--- src/rtl/cplx_matmul_pkg.sv ---
// Shared definitions for the complex matrix-multiply engine.
// Holds the controller state enum, the clog2 and accumulator-width helpers,
// and pack/unpack helpers for {real, imag} complex elements.
// The optional CPLX_MATMUL_SAT_EN macro is consumed by cplx_matmul_engine.
package cplx_matmul_pkg;

  typedef enum logic [1:0] {
    ST_LOAD = 2'd0,
    ST_MAC  = 2'd1,
    ST_EMIT = 2'd2
  } state_t;

  // Widest component the pack/unpack helpers can carry.
  localparam int MAX_CW = 64;

  function automatic int clog2(input int v);
    int r;
    int x;
    r = 0;
    x = v - 1;
    while (x > 0) begin
      r = r + 1;
      x = x >> 1;
    end
    return r;
  endfunction

  // Full-precision width of one accumulated component: product + add + N terms.
  function automatic int acc_width(input int w, input int n);
    return 2 * w + 1 + clog2(n);
  endfunction

  // Sign-extended real half of a packed element whose components are cw bits.
  function automatic logic signed [MAX_CW-1:0] cplx_re(input logic [2*MAX_CW-1:0] e,
                                                       input int cw);
    logic signed [MAX_CW-1:0] s;
    s = $signed(MAX_CW'(e >> cw));
    s = s <<< (MAX_CW - cw);
    return s >>> (MAX_CW - cw);
  endfunction

  // Sign-extended imaginary half of a packed element whose components are cw bits.
  function automatic logic signed [MAX_CW-1:0] cplx_im(input logic [2*MAX_CW-1:0] e,
                                                       input int cw);
    logic signed [MAX_CW-1:0] s;
    s = $signed(MAX_CW'(e));
    s = s <<< (MAX_CW - cw);
    return s >>> (MAX_CW - cw);
  endfunction

  // Packs the low cw bits of each component as {real, imag}.
  function automatic logic [2*MAX_CW-1:0] cplx_pack(input logic [MAX_CW-1:0] re,
                                                    input logic [MAX_CW-1:0] im,
                                                    input int cw);
    logic [2*MAX_CW-1:0] m;
    logic [2*MAX_CW-1:0] r;
    m = {(2*MAX_CW){1'b1}} >> (2 * MAX_CW - cw);
    r = (({{MAX_CW{1'b0}}, re} & m) << cw) | ({{MAX_CW{1'b0}}, im} & m);
    return r;
  endfunction

endpackage

--- src/rtl/cplx_matmul_engine_mac.sv ---
// Signed complex multiply-accumulate with clear (module cplx_mac).
// o_sum_* is the value the accumulator takes at the next enabled edge, so the
// caller can register a finished dot product in the same cycle it completes.
module cplx_mac
  import cplx_matmul_pkg::*;
#(
  parameter int W  = 8,
  parameter int AW = 19
) (
  input  logic                 i_clk,
  input  logic                 i_reset,
  input  logic                 i_en,
  input  logic                 i_clr,
  input  logic signed [W-1:0]  i_a_re,
  input  logic signed [W-1:0]  i_a_im,
  input  logic signed [W-1:0]  i_b_re,
  input  logic signed [W-1:0]  i_b_im,
  output logic signed [AW-1:0] o_sum_re,
  output logic signed [AW-1:0] o_sum_im
);

  logic signed [AW-1:0]  r_acc_re;
  logic signed [AW-1:0]  r_acc_im;
  logic signed [2*W-1:0] w_ac;
  logic signed [2*W-1:0] w_bd;
  logic signed [2*W-1:0] w_ad;
  logic signed [2*W-1:0] w_bc;
  logic signed [AW-1:0]  w_term_re;
  logic signed [AW-1:0]  w_term_im;
  logic signed [AW-1:0]  w_base_re;
  logic signed [AW-1:0]  w_base_im;

  // (a+jb)(c+jd) = (ac-bd) + j(ad+bc), added to the accumulator or to zero on clear.
  always_comb begin
    w_ac      = i_a_re * i_b_re;
    w_bd      = i_a_im * i_b_im;
    w_ad      = i_a_re * i_b_im;
    w_bc      = i_a_im * i_b_re;
    w_term_re = {{(AW-2*W){w_ac[2*W-1]}}, w_ac} - {{(AW-2*W){w_bd[2*W-1]}}, w_bd};
    w_term_im = {{(AW-2*W){w_ad[2*W-1]}}, w_ad} + {{(AW-2*W){w_bc[2*W-1]}}, w_bc};
    w_base_re = i_clr ? '0 : r_acc_re;
    w_base_im = i_clr ? '0 : r_acc_im;
    o_sum_re  = w_base_re + w_term_re;
    o_sum_im  = w_base_im + w_term_im;
  end

  // Accumulator register, advanced only on MAC cycles.
  always_ff @(posedge i_clk) begin
    if (i_reset) begin
      r_acc_re <= '0;
      r_acc_im <= '0;
    end else if (i_en) begin
      r_acc_re <= o_sum_re;
      r_acc_im <= o_sum_im;
    end
  end

endmodule

--- src/rtl/cplx_matmul_engine.sv ---
// Complex N x N matrix multiply engine: C = A x B.
// LOAD streams A/B pairs row-major, MAC spends N cycles per result element,
// EMIT holds one result until the downstream handshake.
// Define CPLX_MATMUL_SAT_EN to saturate outputs to OW bits and report Ovf;
// otherwise outputs wrap to OW bits and Ovf stays 0.
module cplx_matmul_engine
  import cplx_matmul_pkg::*;
#(
  parameter int N  = 3,
  parameter int W  = 8,
  parameter int OW = 2 * W + 1 + clog2(N)
) (
  input  logic            i_clk,
  input  logic            i_reset,
  input  logic            i_in_valid,
  output logic            o_in_ready,
  input  logic [2*W-1:0]  i_in_a,
  input  logic [2*W-1:0]  i_in_b,
  output logic            o_out_valid,
  input  logic            i_out_ready,
  output logic [2*OW-1:0] o_out_data,
  output logic            o_busy,
  output logic            o_ovf
);

  localparam int AW = acc_width(W, N);
  localparam int IW = clog2(N);
  localparam logic [IW-1:0] LAST = IW'(N - 1);

  state_t              r_state;
  logic [IW-1:0]       r_li;
  logic [IW-1:0]       r_lj;
  logic [IW-1:0]       r_i;
  logic [IW-1:0]       r_j;
  logic [IW-1:0]       r_k;
  logic [2*W-1:0]      r_a [N][N];
  logic [2*W-1:0]      r_b [N][N];
  logic                r_in_ready;
  logic                r_out_valid;
  logic                r_busy;
  logic                r_ovf;
  logic [2*OW-1:0]     r_out_data;

  logic [2*W-1:0]      w_a_elem;
  logic [2*W-1:0]      w_b_elem;
  logic signed [W-1:0] w_a_re;
  logic signed [W-1:0] w_a_im;
  logic signed [W-1:0] w_b_re;
  logic signed [W-1:0] w_b_im;
  logic                w_mac_en;
  logic                w_mac_clr;
  logic signed [AW-1:0] w_sum_re;
  logic signed [AW-1:0] w_sum_im;
  logic [OW-1:0]       w_re_o;
  logic [OW-1:0]       w_im_o;
  logic                w_ovf_now;
  logic [2*OW-1:0]     w_pack;

`ifdef CPLX_MATMUL_SAT_EN
  localparam logic signed [AW-1:0] OMAX = {{(AW-OW+1){1'b0}}, {(OW-1){1'b1}}};
  localparam logic signed [AW-1:0] OMIN = {{(AW-OW+1){1'b1}}, {(OW-1){1'b0}}};
`endif

  // Operand fetch for the current dot-product step: A[i][k] and B[k][j].
  always_comb begin
    w_a_elem  = r_a[r_i][r_k];
    w_b_elem  = r_b[r_k][r_j];
    w_a_re    = W'(cplx_re({{(2*MAX_CW-2*W){1'b0}}, w_a_elem}, W));
    w_a_im    = W'(cplx_im({{(2*MAX_CW-2*W){1'b0}}, w_a_elem}, W));
    w_b_re    = W'(cplx_re({{(2*MAX_CW-2*W){1'b0}}, w_b_elem}, W));
    w_b_im    = W'(cplx_im({{(2*MAX_CW-2*W){1'b0}}, w_b_elem}, W));
    w_mac_en  = (r_state == ST_MAC);
    w_mac_clr = (r_k == '0);
  end

  cplx_mac #(
    .W  (W),
    .AW (AW)
  ) u_mac (
    .i_clk    (i_clk),
    .i_reset  (i_reset),
    .i_en     (w_mac_en),
    .i_clr    (w_mac_clr),
    .i_a_re   (w_a_re),
    .i_a_im   (w_a_im),
    .i_b_re   (w_b_re),
    .i_b_im   (w_b_im),
    .o_sum_re (w_sum_re),
    .o_sum_im (w_sum_im)
  );

  // Reduce the full-width sum to OW bits: saturate when enabled, else wrap.
  always_comb begin
    w_re_o    = OW'(w_sum_re);
    w_im_o    = OW'(w_sum_im);
    w_ovf_now = 1'b0;
`ifdef CPLX_MATMUL_SAT_EN
    if (w_sum_re > OMAX) begin
      w_re_o    = OW'(OMAX);
      w_ovf_now = 1'b1;
    end else if (w_sum_re < OMIN) begin
      w_re_o    = OW'(OMIN);
      w_ovf_now = 1'b1;
    end
    if (w_sum_im > OMAX) begin
      w_im_o    = OW'(OMAX);
      w_ovf_now = 1'b1;
    end else if (w_sum_im < OMIN) begin
      w_im_o    = OW'(OMIN);
      w_ovf_now = 1'b1;
    end
`endif
    w_pack = (2*OW)'(cplx_pack(MAX_CW'(w_re_o), MAX_CW'(w_im_o), OW));
  end

  // Matrix storage written by accepted LOAD beats; stale contents are always
  // fully overwritten by the next complete load, so no reset is needed.
  always_ff @(posedge i_clk) begin
    if (!i_reset && r_state == ST_LOAD && i_in_valid) begin
      r_a[r_li][r_lj] <= i_in_a;
      r_b[r_li][r_lj] <= i_in_b;
    end
  end

  // Controller: LOAD -> MAC (N cycles) -> EMIT -> MAC ... -> LOAD, with registered outputs.
  always_ff @(posedge i_clk) begin
    if (i_reset) begin
      r_state     <= ST_LOAD;
      r_li        <= '0;
      r_lj        <= '0;
      r_i         <= '0;
      r_j         <= '0;
      r_k         <= '0;
      r_in_ready  <= 1'b1;
      r_out_valid <= 1'b0;
      r_out_data  <= '0;
      r_busy      <= 1'b0;
      r_ovf       <= 1'b0;
    end else begin
      case (r_state)
        ST_LOAD: begin
          if (i_in_valid) begin
            if (r_lj == LAST) begin
              r_lj <= '0;
              if (r_li == LAST) begin
                r_li       <= '0;
                r_i        <= '0;
                r_j        <= '0;
                r_k        <= '0;
                r_ovf      <= 1'b0;
                r_in_ready <= 1'b0;
                r_busy     <= 1'b1;
                r_state    <= ST_MAC;
              end else begin
                r_li <= r_li + 1'b1;
              end
            end else begin
              r_lj <= r_lj + 1'b1;
            end
          end
        end
        ST_MAC: begin
          if (r_k == LAST) begin
            r_k         <= '0;
            r_out_valid <= 1'b1;
            r_out_data  <= w_pack;
            r_ovf       <= r_ovf | w_ovf_now;
            r_state     <= ST_EMIT;
          end else begin
            r_k <= r_k + 1'b1;
          end
        end
        ST_EMIT: begin
          if (i_out_ready) begin
            r_out_valid <= 1'b0;
            if (r_j == LAST) begin
              r_j <= '0;
              if (r_i == LAST) begin
                r_i        <= '0;
                r_in_ready <= 1'b1;
                r_busy     <= 1'b0;
                r_state    <= ST_LOAD;
              end else begin
                r_i     <= r_i + 1'b1;
                r_state <= ST_MAC;
              end
            end else begin
              r_j     <= r_j + 1'b1;
              r_state <= ST_MAC;
            end
          end
        end
        default: begin
          r_state <= ST_LOAD;
        end
      endcase
    end
  end

  // In the wrapping build w_ovf_now is constant 0, so Ovf is tied low.
  assign o_in_ready  = r_in_ready;
  assign o_out_valid = r_out_valid;
  assign o_out_data  = r_out_data;
  assign o_busy      = r_busy;
  assign o_ovf       = r_ovf;

endmodule

--- config.mk ---
export PLATFORM = asap7
export DESIGN_NAME = cplx_matmul_engine
export DESIGN_NICKNAME = d
export VERILOG_FILES = /design/src/rtl/cplx_matmul_pkg.sv /design/src/rtl/cplx_matmul_engine_mac.sv /design/src/rtl/cplx_matmul_engine.sv
export SDC_FILE = /design/constraint.sdc
export NUM_CORES = 1
export LEC_CHECK = 0
export ABC_CLOCK_PERIOD_IN_PS = 2370
export BUFFER_PORTS_ARGS = -buffer_cell BUFx3_ASAP7_75t_R
export CORE_MARGIN = 0.5
export CORE_UTILIZATION = 48
export CORNER = TC
export CTS_CLUSTER_DIAMETER = 40
export DETAILED_ROUTE_END_ITERATION = 6
export GPL_TIMING_DRIVEN = 0
export PLACE_DENSITY = 0.63
export SETUP_SLACK_MARGIN = 10.0
export SLEW_MARGIN = 5
export SYNTH_ARGS = -nofsm -noshare
export SYNTH_HDL_FRONTEND = slang
export SYNTH_SLANG_ARGS = --single-unit
--- constraint.sdc ---
# times in ps, capacitances in fF
create_clock -name i_clk -period 2370 [get_ports i_clk]
set_clock_uncertainty 20 [all_clocks]
set_input_delay 0 -clock i_clk [delete_from_list [all_inputs] [get_ports i_clk]]
set_output_delay 0 -clock i_clk [all_outputs]
set_load 10 [all_outputs]
# Word-level counts from Yosys, hierarchy flattened
# Memory sizes are Yosys's and may differ from the RTL's. A register that Yosys moved wholly into a read port is not among the register bits.
# Index checks and enable logic that the tools add are counted.
[word_totals]
ram_bits = 288
reg_bits = 91
n_memories = 2
out_inout_bits = 42
[memory_table]
columns = ["name", "depth", "word_bits", "read_ports", "rd_clocked_by_memory_dff", "write_ports", "line_no", "text"]
rows = [
  ["r_a", 3, 48, 1, 1, 1, "cplx_matmul_engine.sv:36", "logic [2*W-1:0] r_a [N][N];"],
  ["r_b", 3, 48, 1, 1, 1, "cplx_matmul_engine.sv:37", "logic [2*W-1:0] r_b [N][N];"],
]
[classes]
n_reduce_logical = 18
n_eq_ne = 14
magnitude_cmp = 4
n_mul = 4
mux = 55
n_addsub = 9
bitwise = 4
[ops]
columns = ["op", "n"]
rows = [
  ["$mux 16", 5],
  ["$bmux 16 s2", 2],
  ["$mul 8x8->16", 4],
  ["$mux 48", 1],
  ["$mux 2", 21],
  ["$add 19x19->19", 2],
  ["$mux 19", 2],
  ["$or 38x19->38", 1],
  ["$demux 16 s2", 1],
  ["$add 16x16->17", 1],
  ["$sub 16x16->17", 1],
  ["$mux 1", 16],
  ["$eq 2x2->1 const B", 6],
  ["$pmux 2 s2", 3],
  ["$add 2x1->2 const B", 5],
  ["$ne 2x2->1 const B", 5],
  ["$reduce_and 5->1", 2],
  ["$ge 3x3->1 const B", 3],
  ["$not 2->3", 3],
  ["$reduce_and 7->1", 1],
  ["$pmux 1 s2", 3],
  ["$pmux 2 s3", 1],
  ["$reduce_and 3->1", 2],
  ["$reduce_and 6->1", 1],
  ["other kinds (9)", 16],
]

# Longest topological paths before layout
[depth]
ltp_word = 8
mapped_depth = 45
depth_no_buf = 37

# Hierarchy
# Synthesis repeated with hierarchy kept, for this count alone.
[unflattened]
cells_unflattened = 3554
area_unflattened_um2 = 432.676
[by_module_without_submodules]
columns = ["module", "instances", "cells_per_inst", "area_per_inst_um2", "seq_area_each_um2"]
rows = [
  ["cplx_matmul_engine", 1, 1761, 230.816, 100.602],
  ["cplx_mac", 1, 1793, 201.860, 11.081],
]

# Least setup slack after synthesis
# Ideal clock, no wire load.
[synth_timing]
path_kind = "register -> register"
start = "reg r_k[1]"
end = "reg u_mac.r_acc_im[17]"
setup_ps = 20.5
arrival_time_ps = 1438.3
setup_slack_ps = 891.2
stages_incl_launch_ff = 45
path_cell_list = "DFFHQNx1 -> BUFx2 -> BUFx2 -> BUFx3 -> INVx3 -> BUFx2 -> BUFx2 -> BUFx2 -> AO21x1 -> OAI22x1 -> AND2x2 -> AO21x1 -> BUFx2 -> BUFx2 -> AND2x2 -> FAx1 -> XOR2x2 -> FAx1 -> [9 not listed] -> XNOR2x2 -> AO221x1 -> OAI21x1 -> AO32x1 -> FAx1 -> INVx1 -> FAx1 -> OR2x2 -> MAJx2 -> OAI21x1 -> AND3x1 -> OR4x1 -> OAI21x1 -> AO221x1 -> AND3x1 -> OA221x2 -> OR3x1 -> AND4x2"
[synth_between]
elab_chain_cells = 7
[synth_lines]
columns = ["item", "line_no", "text"]
rows = [
  ["start: declaration", "cplx_matmul_engine.sv:35", "logic [IW-1:0] r_k;"],
  ["start signal: assignment", "cplx_matmul_engine.sv:170", "r_k <= r_k + 1'b1;"],
  ["$not 2->3 (implied by the code)", "cplx_matmul_engine.sv:66", "w_a_elem = r_a[r_i][r_k];"],
  ["$bmux 16 s2", "cplx_matmul_engine.sv:66", ""],
  ["$mux 16 (implied by the code) (2 in series)", "cplx_matmul_engine.sv:66", ""],
  ["$mul 8x8->16 (on tied branches)", "cplx_matmul_engine_mac.sv:37, cplx_matmul_engine_mac.sv:38", ""],
  ["$add 16x16->17", "cplx_matmul_engine_mac.sv:40", "w_term_im = {{(AW-2*W){w_ad[2*W-1]}}, w_ad} + {{(AW-2*W){w_bc[2*W-1]}}, w_bc};"],
  ["$add 19x19->19 *", "cplx_matmul_engine_mac.sv:44", "o_sum_im = w_base_im + w_term_im;"],
  ["end signal: assignment", "cplx_matmul_engine_mac.sv:54", "r_acc_im <= o_sum_im;"],
  ["end: declaration", "cplx_matmul_engine_mac.sv:23", "logic signed [AW-1:0] r_acc_im;"],
]
# Mark *: on every way between the ends. The rest lies on a longest branch, timed or not. The select of a mux whose other input is x is not followed.
# A chain may end at the register's enable or synchronous reset.

# Worst setup path in the final report
# Ends and elaborated chain as after synthesis.

==> flow_summary.yaml <==
status:
  status: "finished, final reports clean"
global_routing:
  grt_max_degree: 24
  grtUsagem3: 0.299
  grt_pass1_vias: 28800
  grt_pass1_wl_um: 16500
  grt_overflow_total: 0
  busiest_layer: "M2"
  grt_use_m2: 0.330
  grt_util_all_layers: 0.137
  use_m4: 0.0181
synth:
  yosys_warnings: 1
  synth_common_cells: "INVx1 (519), AO21x1 (486), DFFHQNx1 (383), NOR2x1 (354), AND2x2 (291)"
  yosysTopAreaCell: "DFFHQNx1"
  synthTopCellsByArea: "DFFHQNx1 (26%), FAx1 (11%), AO21x1 (9.8%)"
  syn-cell-area_um2: 435
  synth_nets: 3876
  synthesis.instances: 3598
  synthArstFlopShare: 0
  yosysMostFrequentCell: "INVx1"
  syn-mean-instance-area_um2: 0.121
  ys_seq_area_frac: 0.257
  synth_ff_type: "DFFHQNx1"
  ys_types: 53
  ys_ff_latch: 383
  synth_top_area_frac: 0.257
setup_path:
  cp_top_family: "buffers and inverters"
  crit_type: "reg -> reg"
  path_buf_inv: 13
  path_max_fanout: 10
  worstPathRequired_ps: 2431
  max_stage_delay_ps: 95
  crit_path_end_kind: "flip-flop"
  critPathSlowestCell: "FAx1"
  worstPathArrival_ps: 1779
  start_kind: "flip-flop"
floorplan:
  io-pin-count: 78
  start_util: 0.483
  chipWidth_um: 31.1
  num_rows: 111
  die_area_um2: 966
  core_um2: 900
  die_h_um: 31.1
timing:
  fmax_ghz: 0.582
  fin_crit_sh: 0.725
  tns_ps: 0
  period_needed_ps: 1718
  setup_viol: 0
  grt_setup_unrepaired: "no"
  slew_viol_final: 0
  relSlewSlack: 0.494
  hold_viol: 0
  tightest_slew_ps: 162
clock_tree:
  cts_setup_buffers: 0
  numCtsBuffers: 23
  clk_latency_ps: 98
  cts_root_buf: "BUFx8"
  clk_pin_slew_ps: 18
  cts.sinks: 383
  h-tree-depth: 1
  cts_max_path_buffers: 3
  cts_tree: "built"
placed_design:
  placed_area_um2: 446
  io_buffers: 44
  gp_congestion: 0.598
  dpl.hpwl_um: 8300
drt:
  firstDrtPassIters: 4
  drtAntennaViolNets: 0
  drc: 0
  vias_per_cell: 7.56
  num_vias: 31900
  routedWlPerCell_um: 2.62
  initialDrtViolationCount: 682
  routed_wl_um: 11100
run:
  cap_violations: 0
finish:
  num_antenna_cells: 0
  drive_above_1_share: 0.358
  final_area_um2: 476
  area_growth_pct: 9.49
  nets: 4208
worst_hold_path:
  hold_path_class: "in -> reg"
[layout by cell type (no fill, tap or decap), types with 27 or more instances in the layout]
cell type | netlist | final
DFFHQNx1 | 383 | 383
AO21x1 | 486 | 486
MAJx2 | 38 | 38
XNOR2x2 | 155 | 155
NOR2x1 | 354 | 354
BUFx2 | 226 | 491
AO221x1 | 30 | 30
AND3x1 | 66 | 66
BUFx3 | 13 | 57
NAND2x1 | 196 | 196
OR3x1 | 46 | 46
XOR2x2 | 57 | 57
OAI22x1 | 27 | 27
OA21x2 | 48 | 48
OA211x2 | 110 | 110
AOI21x1 | 56 | 56
OR2x2 | 43 | 43
INVx1 | 519 | 519
AND2x2 | 291 | 291
FAx1 | 242 | 242
[layer usage]
layer / wire, um / part of all wire
M7: 0 / 0
M6: 0 / 0
M5: 145 / 0.013
M4: 895 / 0.081
M3: 5710 / 0.52
M2: 4300 / 0.39
[worst paths after layout]
path | depth (start not counted) | end | slack, ps | start
max | 44 | u_mac.r_acc_im[17] | 652 | r_k[1]
min | 8 | r_b[0][21] | 7 | i_in_b[5]
max reg2reg | 44 | u_mac.r_acc_im[17] | 652 | r_k[1]
min reg2reg | 1 | o_out_data[32] | 32 | o_out_data[32]
[per-stage QoR]
step                      hold WS, ps  std cells  utilization  setup WS, ps
after global routing             2.01       4223        0.529           602
after detailed placement         19.3       3920        0.496           671
after floorplan                 -2.56       3598            -           891
after global placement           19.3       3920        0.496           670
after CTS                       0.166       4223        0.529           672
final                            6.51       4223        0.529           652
[final cells by class]
type | count | area, um^2
buffer | 251 | 19.7
tie | 1 | 0.0437
clock buffer | 33 | 8.92
multi-input combinational | 2439 | 280
tap | 278 | 8.11
sequential | 383 | 112
fill | 4963 | 424
inverter | 524 | 23.0
timing repair buffer | 307 | 23.0
clock inverter | 7 | 1.17
[state kept, by name (all words and copies together) (netlist names), named ones only]
name / count
o_in_ready: 1
o_out_valid: 1
r_a: 144
r_b: 144
r_lj: 2
r_li: 2
o_out_data: 38
u_mac.r_acc_im: 19
r_i: 2
u_mac.r_acc_re: 19
r_j: 2
r_state: 2
r_k: 2
o_busy: 1
[tightest hold or removal path, stage by stage]
cell    delay [ps]
BUFx2           15
BUFx2           17
BUFx2           17
BUFx2           17
BUFx2           17
BUFx2           18
AO21x1          20
BUFx2           17
[what timing repair did]
item	4_1_cts	5_1_grt
resized for setup	0	0
hold buffers	263	0
endpoints found under the hold margin	341	0
endpoints found under the setup margin	0	0
[cells by family (layout without fill, tap and decap cells)]
family	after synthesis	after routing	share of synthesized area
AND/OR/NAND/NOR	1044	1044	0.214
AO/OA/AOI/OAI	894	894	0.224
buffers and inverters	775	1122	0.0984
flip-flops	383	383	0.257
adder cells (fa/ha/maj)	280	280	0.125
XOR/XNOR	221	221	0.0819
other	1	1	0.000101
Power is left out: the tool's default activity adds up to more than one toggle a clock period on the data nets, which glitch-free logic cannot reach.
